## config.mk

```make
export PLATFORM = ihp-sg13g2
export DESIGN_NAME = mac_unpack_div
export DESIGN_NICKNAME = d
export VERILOG_FILES = /design/src/rtl/mac_unpack_div.sv
export SDC_FILE = /design/constraint.sdc
export NUM_CORES = 1
export LEC_CHECK = 0
export BUFFER_PORTS_ARGS = -buffer_cell sg13g2_buf_2
export CORE_MARGIN = 17
export CORE_UTILIZATION = 58
export DETAILED_ROUTE_END_ITERATION = 7
export GPL_TIMING_DRIVEN = 0
export HOLD_SLACK_MARGIN = 0.08
export PLACE_DENSITY = 0.82
export SLEW_MARGIN = 40
export SYNTH_ARGS = -nofsm -noshare
export SYNTH_HDL_FRONTEND = slang
export SYNTH_SLANG_ARGS = --single-unit
```

## constraint.sdc

```tcl
create_clock -name clk -period 2.2 [get_ports clk]
set_clock_uncertainty 0.05 [all_clocks]
set_input_delay 0.11 -clock clk [delete_from_list [all_inputs] [get_ports clk]]
set_output_delay 0.11 -clock clk [all_outputs]
set_load 0.01 [all_outputs]
```

## src/rtl/mac_unpack_div.sv

```systemverilog
// mac_unpack_div: undoes a multiply-accumulate result Y = A*B + C.
// Computes Q = (Y - C) / B and R = (Y - C) % B with a bit-serial restoring
// divider behind a start/done handshake. Division by zero and Y < C are
// reported as errors instead of producing a result.
module mac_unpack_div #(
    parameter int katusha = 8
) (
    input  logic                   clk,
    input  logic                   reset_n,
    input  logic                   start,
    input  logic [2*katusha-1:0]   Y_in,
    input  logic [katusha-1:0]     B_in,
    input  logic [katusha-1:0]     C_in,
    output logic                   busy,
    output logic                   done,
    output logic [2*katusha-1:0]   Q_out,
    output logic [katusha-1:0]     R_out,
    output logic                   exact,
    output logic                   err_div0,
    output logic                   err_under
);

    localparam int W2 = 2 * katusha;
    localparam int CW = $clog2(W2);
    localparam logic [CW-1:0] LastCnt = CW'(W2 - 1);

    typedef enum logic [1:0] {
        IDLE,
        PREP,
        ITER,
        DONE
    } state_t;

    state_t              state_q;
    logic [W2-1:0]       y_q;
    logic [katusha-1:0]  b_q;
    logic [katusha-1:0]  c_q;
    logic [katusha:0]    rem_q;
    logic [W2-1:0]       dividend_q;
    logic [CW-1:0]       cnt_q;

    logic                busy_q;
    logic                done_q;
    logic [W2-1:0]       q_out_q;
    logic [katusha-1:0]  r_out_q;
    logic                exact_q;
    logic                err_div0_q;
    logic                err_under_q;

    logic [W2-1:0]       cExt;
    logic [W2-1:0]       diff_d;
    logic                under_d;
    logic [katusha+1:0]  trial;
    logic [katusha+1:0]  bExt;
    logic                qBit_d;
    logic [katusha:0]    rem_d;
    logic [W2-1:0]       dividend_d;

    // Offset subtraction for PREP and one restoring-division step for ITER.
    // The trial value is one bit wider than the remainder register so the
    // shift never loses the top bit; the kept remainder is always below B.
    always_comb begin
        cExt       = {{katusha{1'b0}}, c_q};
        diff_d     = y_q - cExt;
        under_d    = (y_q < cExt);
        trial      = {rem_q, dividend_q[W2-1]};
        bExt       = {2'b00, b_q};
        qBit_d     = (trial >= bExt);
        rem_d      = qBit_d ? (katusha+1)'(trial - bExt) : trial[katusha:0];
        dividend_d = {dividend_q[W2-2:0], qBit_d};
    end

    // Control FSM with registered handshake, result and flag outputs.
    always_ff @(posedge clk or negedge reset_n) begin
        if (!reset_n) begin
            state_q     <= IDLE;
            y_q         <= '0;
            b_q         <= '0;
            c_q         <= '0;
            rem_q       <= '0;
            dividend_q  <= '0;
            cnt_q       <= '0;
            busy_q      <= 1'b0;
            done_q      <= 1'b0;
            q_out_q     <= '0;
            r_out_q     <= '0;
            exact_q     <= 1'b0;
            err_div0_q  <= 1'b0;
            err_under_q <= 1'b0;
        end else begin
            done_q <= 1'b0;
            case (state_q)
                IDLE: begin
                    if (start) begin
                        y_q         <= Y_in;
                        b_q         <= B_in;
                        c_q         <= C_in;
                        exact_q     <= 1'b0;
                        err_div0_q  <= 1'b0;
                        err_under_q <= 1'b0;
                        busy_q      <= 1'b1;
                        state_q     <= PREP;
                    end
                end
                PREP: begin
                    if (b_q == '0) begin
                        err_div0_q <= 1'b1;
                        q_out_q    <= '0;
                        r_out_q    <= '0;
                        busy_q     <= 1'b0;
                        done_q     <= 1'b1;
                        state_q    <= DONE;
                    end else if (under_d) begin
                        err_under_q <= 1'b1;
                        q_out_q     <= '0;
                        r_out_q     <= '0;
                        busy_q      <= 1'b0;
                        done_q      <= 1'b1;
                        state_q     <= DONE;
                    end else begin
                        rem_q      <= '0;
                        dividend_q <= diff_d;
                        cnt_q      <= '0;
                        state_q    <= ITER;
                    end
                end
                ITER: begin
                    rem_q      <= rem_d;
                    dividend_q <= dividend_d;
                    cnt_q      <= cnt_q + CW'(1);
                    if (cnt_q == LastCnt) begin
                        q_out_q <= dividend_d;
                        r_out_q <= rem_d[katusha-1:0];
                        exact_q <= (rem_d == '0);
                        busy_q  <= 1'b0;
                        done_q  <= 1'b1;
                        state_q <= DONE;
                    end
                end
                DONE: begin
                    state_q <= IDLE;
                end
                default: begin
                    state_q <= IDLE;
                end
            endcase
        end
    end

    assign busy      = busy_q;
    assign done      = done_q;
    assign Q_out     = q_out_q;
    assign R_out     = r_out_q;
    assign exact     = exact_q;
    assign err_div0  = err_div0_q;
    assign err_under = err_under_q;

endmodule
```

# Word-level counts from Yosys, hierarchy flattened
# Cells that the tools add are included.
totals:
  output_inout_bits: 29
  inputBits: 35
  wordCells: 85
  ff_bits: 92
classes:
  muxes: 40
  n_lt_le_gt_ge: 2
  eq_ne: 11
  addsub: 3
  reduce_logical: 15
op_table:
  columns: ["op", "count"]
  rows:
  - ["16-bit two-way mux", 5]
  - ["16-bit case mux with 2 select lines", 2]
  - ["9-bit two-way mux", 3]
  - ["8-bit two-way mux", 3]
  - ["9-bit case mux with 2 select lines", 1]
  - ["16-bit by 8-bit less-than comparator with 1-bit output", 1]
  - ["8-bit case mux with 2 select lines", 1]
  - ["16-bit by 8-bit subtractor with 16-bit output", 1]
  - ["1-bit two-way mux", 14]
  - ["2-bit != test (second input constant)", 6]
  - ["3-bit AND reduction", 4]
  - ["10-bit by 8-bit greater-or-equal comparator with 1-bit output", 1]
  - ["9-bit logical NOT", 1]
  - ["9-bit by 8-bit subtractor with 9-bit output", 1]
  - ["8-bit logical NOT", 1]
  - ["4-bit two-way mux", 2]
  - ["1-bit case mux with 2 select lines", 4]
  - ["2-bit case mux with 4 select lines", 1]
  - ["4-bit case mux with 2 select lines", 1]
  - ["4-bit AND reduction", 2]
  - ["2-bit nonzero test", 3]
  - ["4-bit by 1-bit adder with 4-bit output (second input constant)", 1]
  - ["2-bit == test (second input constant)", 2]
  - ["4-bit == test (second input constant)", 1]
  - ["7 further kinds", 9]

# Longest topological paths before layout
# Gate-level depths: netlist (run 1).
depth:
  ltp_word: 5
  mapped_depth: 12
  depth_no_buf: 10

# Least setup slack after synthesis (run 1)
# OpenSTA, ideal clock, no wires.
synth_path:
  path_kind: "reg-to-reg"
  from: "register y_q[0]"
  to: "register dividend_q[13]"
  setup_slack_ns: 0.510
  synth_period_minus_slack_ns: 1.690
  arrival_ns: 1.504
  required_time_ns: 2.015
  stages_incl_launch_ff: 12
  path_buffers: 2
  setup_time_ns: 0.135
  path_cell_list: "dfrbpq_1 > nand2b_2 > a221oi_1 > o21ai_1 > and3_2 > o21ai_1 > nand4_1 > and2_1 > buf_4 > buf_8 > nor3_1 > a221oi_1"
synth_via:
  elab_chain_cells: 4
  elab_cells_between_ends: 7
  classes_between: "add/sub: 1; order compare: 1; eq/ne: 1; mux: 3; reduce/logical: 1"
synth_rtl:
  columns: ["item", "line_no", "rtl"]
  rows:
  - ["start, declared", "35", "logic [W2-1:0] y_q;"]
  - ["start signal, assigned", "95", "y_q <= Y_in;"]
  - ["16-bit by 8-bit subtractor with 16-bit output", "64", "diff_d = y_q - cExt;"]
  - ["16-bit two-way mux", "113", "end else if (under_d) begin"]
  - ["16-bit two-way mux", "106", "if (b_q == '0) begin"]
  - ["16-bit case mux with 2 select lines", "92", "case (state_q)"]
  - ["end signal, assigned", "122", "dividend_q <= diff_d;"]
  - ["end signal, assigned", "129", "dividend_q <= dividend_d;"]
  - ["end, declared", "39", "logic [W2-1:0] dividend_q;"]
# Several ways; a longest one is shown, not always the timed one. The select of a mux whose other input is x is not followed.
# A chain may end at the register's enable or synchronous reset.

# Final worst setup path (run 1)
layout_path:
  from: "register b_q[7]"
  to: "register exact_q (netlist: exact)"
layout_via:
  elab_chain_cells: 5
  elab_cells_between_ends: 6
  classes_between: "add/sub: 1; order compare: 1; mux: 3; reduce/logical: 1"
layout_rtl:
  columns: ["item", "line_no", "rtl"]
  rows:
  - ["start, declared", "36", "logic [katusha-1:0] b_q;"]
  - ["start signal, assigned", "96", "b_q <= B_in;"]
  - ["9-bit by 8-bit subtractor with 9-bit output / 10-bit by 8-bit greater-or-equal comparator with 1-bit output (equally long branches)", "69, 68", null]
  - ["9-bit two-way mux *", "69", "rem_d = qBit_d ? (katusha+1)'(trial - bExt) : trial[katusha:0];"]
  - ["9-bit logical NOT *", "134", "exact_q <= (rem_d == '0);"]
  - ["1-bit two-way mux *", "131", "if (cnt_q == LastCnt) begin"]
  - ["1-bit case mux with 2 select lines *", "92", null]
  - ["end signal, assigned", "134", null]
  - ["end, declared", "46", "logic exact_q;"]
# Mark *: on every way between the ends. The rest lies on a longest branch, timed or not. The select of a mux whose other input is x is not followed.

==> results.toml, run 1 <==
[synthesis]
synth.distinct_cells = 35
netlist.area_leader.share_pct = 51.6
synth_cells = 502
ys_seq_elements = 92
synth_common_cells = "dfrbpq_1, nand2_1, o21ai_1"
syn_area_per_cell_um2 = 17.4
synth_area_leaders = "dfrbpq_1, mux2_1, o21ai_1, nand2_1, xnor2_1"
synth_warnings = 1
yosysTopAreaCell = "dfrbpq_1"
yosysSeqAreaShare_pct = 51.6
synth-main-ff-cell = "dfrbpq_1"
syn_area_um2 = 8730
synth_most_common_cell = "dfrbpq_1"
syn_nets = 537

[clocking]
clock-sinks = 92
clkLatencyLatePin_ns = 0.34
cts_made_buffers = 17
cts_root_buf = "buf_4"
cts_max_level = 4
clk_pin_slew_ns = 0.03
clockBufferDepth = 2
cts_tree = "built"

[timing]
finalCritPeriodShare_pct = 96.0
setup_viol = 0
fin_ws_ns = 0.0873
timing.fmax_mhz = 473
slew_violations = 0
rsz0062_at_grt = "yes"
worst_pin_slew_ns = 0.273
finalCriticalPeriod_ns = 2.11
fin_setup_tns_ns = 0
drv_fanout = 1
final_hold_viol_count = 0
slew_headroom_pct = 89.1

[global_routing]
grt_use_total_pct = 9.87
grt_max_degree = 17
antenna_found_initial = 0
grt_pass1_wl_um = 27500
grt_pass1_vias = 4225
grt-ovfl-total = 0

[cells_and_area]
fillerInstances = 615
fin_nets = 699
antennaDiodeCount = 0
synthToLayoutAreaGrowth_pct = 22.2
fin_cells = 666
drive_gt1_share_pct = 16.8

[setup_path]
crit_arrival_ns = 2.27
path_class = "reg -> reg"
cp_max_fo = 8
crit_required_ns = 2.36
cpPeakStageDelay_ns = 0.25
cp-start-kind = "flip-flop"
path_cells = "buf_8 > buf_1 > nand2_1 > o21ai_1 > nor2_1 > a221oi_1 > and4_1 > buf_2 > nor2_1 > xnor2_1 > nand4_1 > o21ai_1"
endpoint_kind = "flip-flop"
crit_buf_inv = 3
reg2reg_slack_ns = 0.09
critical_path.slowest_cell = "a221oi_1"
cp_top_family = "simple AND/OR/NAND/NOR gates"

[placed_design]
placed_cells_incl_taps = 600
port_buffers = 63
dp_hpwl_um = 12900
place_congestion = 0.498
dp_slack_ns = -0.549

[power_and_ir_drop]
p_clk_share_pct = 13.2
p_sw_uw = 2240
internal_power_uw = 5080
peakVddDrop_mv = 10.6
p_sw_share_pct = 30.7
leakage_uw = 0.310
power_density_nw_per_um2 = 686
p_comb_share_pct = 38.4
pwr-share-seq_pct = 48.4

[die]
fp-row-count = 31
dieWidth_um = 157
initial_utilization_pct = 60.9
die-height_um = 157
dieArea_um2 = 24600
coreArea_um2 = 14300
io_pins = 64
taps = 0

[route]
wire_per_inst_um = 26.3
drt_iter0_drc = 299
first_pass_iters = 4
viasPerCell = 6.34
drc = 0
antenna_left = 0
num_vias = 4220
routed_wl_um = 17500

[run_status]
status = "finished, violations left"
violations = "max-fanout violations"

[run]
maxCapViolations = 0

[worst_hold_path]
hold_class = "in -> reg"
## cells in the final DEF, fill, tap and decap left out, types with 29 or more instances in the layout
cell           Yosys  layout
mux2_1            29      29
buf_2              2      68
nand3_1           29      29
dlygate4sd3_1      0      33
nand2_1           54      53
dfrbpq_1          92      91
o21ai_1           51      51
inv_1             32      36
nor2_1            31      31
buf_1             15      54
## power by group through the flow
stage | Clock, uW | Combinational [uW] | Sequential [uW]
2_1_floorplan | 0 | 1950 | 3460
3_3_place_gp | 0 | 2450 | 3540
3_5_place_dp | 0 | 2600 | 3560
4_1_cts | 982 | 2680 | 3530
5_1_grt | 1040 | 3070 | 3610
6_report | 966 | 2810 | 3550
## area by class of cell
cell class                 count  area [um2]  area share (%)
buffer                        28         381            3.57
clock buffer                  17         392            3.67
clock inverter                 4        21.8           0.204
inverter                      33         209            1.95
multi-input combinational    349        3660            34.3
sequential                    92        4510            42.2
timing repair buffer         143        1500            14.1
## stage by stage
| step | total power (uW) | hold slack (ns) | cell area (um2) | util, % |
|---|---|---|---|---|
| after floorplan | 5410 | 0.156 | 8730 | - |
| after global placement | 5990 | 0.221 | 9310 | 64.9 |
| after detailed placement | 6160 | 0.226 | 9560 | 66.7 |
| after CTS | 7190 | 0.189 | 10600 | 73.6 |
| after global routing | 7720 | 0.208 | 10700 | 74.4 |
| final | 7320 | 0.200 | 10700 | 74.4 |
## sequential cells by signal (all words and copies together), names as in the netlist
name and count:
Q_out 16, err_under 1, y_q 16, state_q 2, b_q 8, R_out 8
err_div0 1, rem_q 9, cnt_q 4, busy 1, done 1, exact 1
c_q 8, dividend_q 16
## tightest hold or removal path, delay by kind of cell
family	cells	cell delay, ns
compound gates	1	0.05
simple gates	2	0.15
buf+inv	3	0.23
## timing repair
item                                   in CTS  in global routing
endpoints found under the hold margin      34                  0
hold buffers                               33                  0
pin swaps                                   4                  8
setup endpoints to repair                  25                 31
gates resized for setup                     4                 14
setup buffers                               5                  8
gates cloned                                0                  0
## logic make-up after synthesis
logic type | Yosys count | synth area share (%)
xor+xnor | 28 | 4.65
flops | 92 | 51.6
buf+inv | 61 | 6.75
mux | 30 | 6.25
simple gates | 197 | 19.7
compound gates | 94 | 11.1
## metal layers
metal,vias up,track usage [%],wire length (um)
Metal3,136,15.4,7720
Metal4,6,0.240,905
Metal2,1960,24.9,8870
Metal5,-,0,35
Metal1,2118,-,-
## worst paths after layout
check	from	endpoint	cells past startpoint
worst max-delay path	b_q[7]$_DFFE_PN0P_	exact$_DFFE_PN0P_	12
worst min-delay path	start	err_div0$_DFFE_PN0P_	6
worst max register to register	b_q[7]$_DFFE_PN0P_	exact$_DFFE_PN0P_	12
worst min register to register	dividend_q[7]$_DFFE_PN0P_	Q_out[8]$_DFFE_PN0P_	2
max in group asynchronous	reset_n	dividend_q[4]$_DFFE_PN0P_	5
min in group asynchronous	reset_n	cnt_q[2]$_DFFE_PN0P_	3
Power figures use the tool's default switching activity.
==> inputs of run 2 (changes only) <==
BUFFER_PORTS_ARGS = not set   (was -buffer_cell sg13g2_buf_2)
CORE_UTILIZATION = 62   (was 58)
CTS_BUF_LIST = sg13g2_buf_16   (was not set)
DONT_BUFFER_PORTS = 1   (was not set)
PLACE_DENSITY = 0.81   (was 0.82)
SETUP_SLACK_MARGIN = 0.2   (was not set)
==> results.toml, run 2 (synthesis results as in run 1) <==
[route]
drt_iter0_drc = 582
wl_metal4_um = 2850
drc = 0
viasPerCell = 7.10
wl_metal3_um = 8520
num_vias = 4666
antenna_left = 0
wire_per_inst_um = 33.3
first_pass_iters = 5
metal2Wirelength_um = 10500
routed_wl_um = 21900

[setup_path]
path_class = "reg -> reg"
cp_common_cell = "buf_1"
path_cells = "nand2b_2 > a221oi_1 > buf_2 > o21ai_1 > and3_2 > o21ai_1 > buf_1 > buf_1 > buf_1 > buf_1 > buf_1 > buf_1 > buf_2 > buf_8 > nand3_1 > buf_1 > nand2b_1 > a22oi_1 > a21oi_1"
cp-start-kind = "flip-flop"
endpoint_kind = "flip-flop"
startpoint = "c_q[0]$_DFFE_PN0P_"
critical_path.slowest_cell = "dfrbpq_1"
crit_required_ns = 2.23
crit_end = "dividend_q[15]$_DFFE_PN0P_"
reg2reg_slack_ns = -0.18
crit_arrival_ns = 2.42
cp_max_fo = 4
cpPeakStageDelay_ns = 0.24
reg2reg_to = "dividend_q[15]$_DFFE_PN0P_"
regToRegStartpoint = "c_q[0]$_DFFE_PN0P_"
worstRegToRegCells = 19

[global_routing]
grt_max_degree = 93
grt_use_total_pct = 10.8
metal2_usage_pct = 28.1
busiest_layer = "Metal2"
grtUsagemetal4_pct = 0.626
grt_pass1_wl_um = 28700
use_metal3_pct = 15.9
grt-ovfl-total = 0
antenna_found_initial = 0
grt_pass1_vias = 4143

[placed_design]
place_congestion = 0.492
port_buffers = 0
dp_hpwl_um = 11700
dp_slack_ns = -0.484

[cells_and_area]
synthToLayoutAreaGrowth_pct = 30.0
fin_nets = 690
antennaDiodeCount = 0
fillerInstances = 376
final_common_cell = "buf_1"
mostFrequentLayoutCells = "buf_1, dfrbpq_1, o21ai_1"
drive_gt1_share_pct = 12.8

[run_status]
status = "finished, violations left"
violations = "max-fanout violations, negative setup slack"

[die]
taps = 0
dieArea_um2 = 23300
initial_utilization_pct = 65.2
fp-row-count = 30
io_pins = 64
die-height_um = 153
dieWidth_um = 153
coreArea_um2 = 13400

[timing]
fin_setup_tns_ns = -3.79
rsz0062_at_grt = "yes"
drv_fanout = 2
setup_viol = 29
timing.fmax_mhz = 419
finalCritPeriodShare_pct = 108
finalCriticalPeriod_ns = 2.38
slew_headroom_pct = 86.9
worst_pin_slew_ns = 0.328
fin_ws_ns = -0.184
slew_violations = 0
final_hold_viol_count = 0

[clocking]
cts_max_level = 4
cts_root_buf = "buf_16"
clockBufferDepth = 2
clk_pin_slew_ns = 0.03
cts_made_buffers = 17
clkLatencyLatePin_ns = 0.22
cts_tree = "built"
clock-sinks = 92

[worst_hold_path]
hold_class = "reg -> reg"

[run]
maxCapViolations = 0

[power_and_ir_drop]
leakage_uw = 0.252
peakVddDrop_mv = 11.6
power_density_nw_per_um2 = 773
finalPower_uw = 8780
run 2: cell types whose count changed in the layout (fill, tap and decap cells not counted), sizes merged:
cell	change
buf	-9
run 2: worst min-delay path by stage:
stage,endpoint,cells past startpoint,slack [ns],start
after detailed placement,c_q[2]$_DFFE_PN0P_,2,0.16,C_in[2]
after global routing,Q_out[5]$_DFFE_PN0P_,2,0.27,dividend_q[4]$_DFFE_PN0P_
final,Q_out[12]$_DFFE_PN0P_,2,0.25,dividend_q[11]$_DFFE_PN0P_
after global placement,y_q[3]$_DFFE_PN0P_,2,0.16,Y_in[3]
after floorplan,Q_out[0]$_DFFE_PN0P_,0,0.16,reset_n
after CTS,c_q[1]$_DFFE_PN0P_,0,-0.03,reset_n
run 2: layer usage:
metal	vias to the layer above	share of wire (%)
Metal1	2092	-
Metal2	2180	48
Metal3	383	39
Metal4	11	13
Metal5	-	0.21
run 2: through the flow:
step / instance area, um2 / util (%) / instances / hold WS (ns)
floorplan: 8730 / - / 502 / 0.156
detailed placement: 8880 / 66.3 / 522 / 0.161
global route: 11400 / 84.8 / 657 / 0.270
CTS: 10800 / 80.6 / 611 / -0.0285
global placement: 8730 / 65.2 / 502 / 0.158
finish: 11400 / 84.8 / 657 / 0.250
run 2: power by group:
group          total, uW  internal, uW  switching [uW]
combinational       3490          1660            1830
sequential          3630          3200             433
clock               1650          1120             532
total               8780          5980            2800
run 2: cell type report:
type	count	area, um2	share of cell area [%]
Buffer	28	412	3.63
Clock buffer	17	771	6.79
Clock inverter	4	21.8	0.192
Inverter	33	209	1.84
Multi-Input combinational cell	349	3740	32.9
Sequential cell	92	4520	39.8
Timing Repair Buffer	134	1690	14.9
run 2: worst max-delay path, delay by kind of cell (launching register included):
kind	cells	cell delay [ns]
AOI/OAI and AO/OA	5	0.61
and+or+nand+nor	4	0.44
buffers and inverters	10	0.90
DFF	1	0.24
run 2: timing repair:
item,CTS,global route
setup buffers,36,44
resized for setup,48,24
endpoints found under the setup margin,51,56
hold buffers,32,2
pin swaps,23,25
hold endpoints to repair,124,92
==> inputs of run 3 (changes only) <==
CTS_BUF_LIST = not set   (was sg13g2_buf_16)
REMOVE_ABC_BUFFERS = 1   (was not set)
==> results.toml, run 3 (synthesis results as in run 1) <==
[run_status]
status = "finished, violations left"
violations = "max-fanout violations"

[placed_design]
placedInstanceArea_um2 = 8570
place_congestion = 0.495
dp_slack_ns = -0.297
port_buffers = 0
dp_hpwl_um = 10700

[route]
wire_per_inst_um = 26.8
metal2Wirelength_um = 8110
wl_metal3_um = 7060
maxUsedRoutingLayer = "Metal4"
viasPerCell = 6.43
drc = 0
wl_metal4_um = 842
drt_iter0_drc = 249
first_pass_iters = 4
num_vias = 3843
routed_wl_um = 16000
antenna_left = 0

[timing]
finalCriticalPeriod_ns = 1.95
finalCritPeriodShare_pct = 88.7
timing.hold.ws_ns = 0.189
final_hold_viol_count = 0
slew_violations = 0
setup_viol = 0
fin_ws_ns = 0.249
rsz0062_at_grt = "yes"
fin_setup_tns_ns = 0
worst_pin_slew_ns = 0.291
timing.fmax_mhz = 513
drv_fanout = 2
slew_headroom_pct = 88.4

[setup_path]
endpoint_kind = "flip-flop"
crit_arrival_ns = 2.13
crit_required_ns = 2.38
reg2reg_slack_ns = 0.25
cp-start-kind = "flip-flop"
path_class = "reg -> reg"
reg2reg_to = "dividend_q[14]$_DFFE_PN0P_"
worstRegToRegCells = 15
cp_max_fo = 4
regToRegStartpoint = "y_q[1]$_DFFE_PN0P_"

[clocking]
clk_pin_slew_ns = 0.04
cts_made_buffers = 17
cts_tree = "built"
clkLatencyLatePin_ns = 0.34
cts_root_buf = "buf_4"
cts_max_level = 4
clockBufferDepth = 2
clock-sinks = 92

[global_routing]
antenna_found_initial = 0
grt_pass1_vias = 3884
grt_pass1_wl_um = 24800
grt_use_total_pct = 9.18
grt_max_degree = 93
grt-ovfl-total = 0

[power_and_ir_drop]
peakVddDrop_mv = 9.06
leakage_uw = 0.285
power_density_nw_per_um2 = 716
internal_power_uw = 5090
p_clk_share_pct = 13.2
pwr-share-seq_pct = 49.6
p_sw_uw = 2180
p_sw_share_pct = 30.0
p_comb_share_pct = 37.2

[worst_hold_path]
holdCritStartpoint = "B_in[6]"
hold_class = "in -> reg"
min_to = "b_q[6]$_DFFE_PN0P_"
hold_depth = 3

[cells_and_area]
antennaDiodeCount = 0
register_area_um2 = 4520
multi_input_area_um2 = 3690
drive_gt1_share_pct = 10.5
fin_nets = 631
fillerInstances = 537
synthToLayoutAreaGrowth_pct = 16.3
stdcell_area_um2 = 10200
final_common_cell = "dfrbpq_1"
mostFrequentLayoutCells = "dfrbpq_1, nand2_1, o21ai_1"

[die]
dieWidth_um = 153
coreArea_um2 = 13400
taps = 0
die-height_um = 153
fp-row-count = 30
initial_utilization_pct = 65.2
io_pins = 64
dieArea_um2 = 23300

[run]
maxCapViolations = 0
## run 3: how the worst max path moves through the flow
| stage | startpoint | endpoint | slack [ns] | cells after the start |
|---|---|---|---|---|
| 2_1_floorplan | state_q[1]$_DFFE_PN0P_ | y_q[0]$_DFFE_PN0P_ | -0.27 | 2 |
| 4_1_cts | y_q[0]$_DFFE_PN0P_ | dividend_q[14]$_DFFE_PN0P_ | 0.18 | 14 |
| 3_3_place_gp | state_q[1]$_DFFE_PN0P_ | y_q[0]$_DFFE_PN0P_ | -1.00 | 2 |
| 6_report | y_q[1]$_DFFE_PN0P_ | dividend_q[14]$_DFFE_PN0P_ | 0.25 | 15 |
| 3_5_place_dp | y_q[1]$_DFFE_PN0P_ | Q_out[3]$_DFFE_PN0P_ | -0.30 | 12 |
| 5_1_grt | y_q[1]$_DFFE_PN0P_ | dividend_q[14]$_DFFE_PN0P_ | 0.10 | 15 |
## run 3: per-stage QoR
stage          cells  total power, uW  utilization (%)
3_3_place_gp     474             5750             62.4
2_1_floorplan    474             5310                -
5_1_grt          598             7710             75.8
4_1_cts          571             6930             72.2
3_5_place_dp     504             5850             64.0
6_report         598             7270             75.8
## run 3: layer usage
layer | track usage (%) | vias to the layer above
Metal4 | 0.352 | 0
Metal5 | 0 | -
Metal1 | - | 1969
Metal2 | 23.0 | 1740
Metal3 | 14.5 | 134
## run 3: cell type report
| cell class | count | share of cell area, % |
|---|---|---|
| clock inverters | 4 | 0.214 |
| clock buffers | 17 | 3.86 |
| multi-input cells | 349 | 36.4 |
| flip-flops and latches | 92 | 44.5 |
| repair buffers | 103 | 13.0 |
| inverters | 33 | 2.05 |
## run 3: timing repair
| action | in CTS | in global routing |
|---|---|---|
| endpoints found under the setup margin | 56 | 55 |
| pin swaps | 7 | 23 |
| hold endpoints to repair | 125 | 92 |
| setup buffers | 13 | 25 |
| hold buffers | 33 | 2 |
| resized for setup | 10 | 37 |
## run 3: critical path, cell delays in order, from the launching register on
cell and delay (ns):
dfrbpq_2 0.19, nand2b_1 0.10, a221oi_1 0.15, buf_2 0.13, o21ai_1 0.09, and3_2 0.13
o21ai_1 0.15, buf_1 0.11, buf_2 0.07, buf_2 0.08, buf_8 0.07, nand3_1 0.11
buf_2 0.13, nor3_2 0.10, nor4_2 0.06, a21o_1 0.11
## run 3: power groups by stage
stage               sequential (uW)  combinational [uW]  clock [uW]
floorplan                      3490                1820           0
global placement               3600                2150           0
detailed placement             3620                2230           0
CTS                            3590                2360         973
global route                   3680                2990        1040
finish                         3610                2700         959
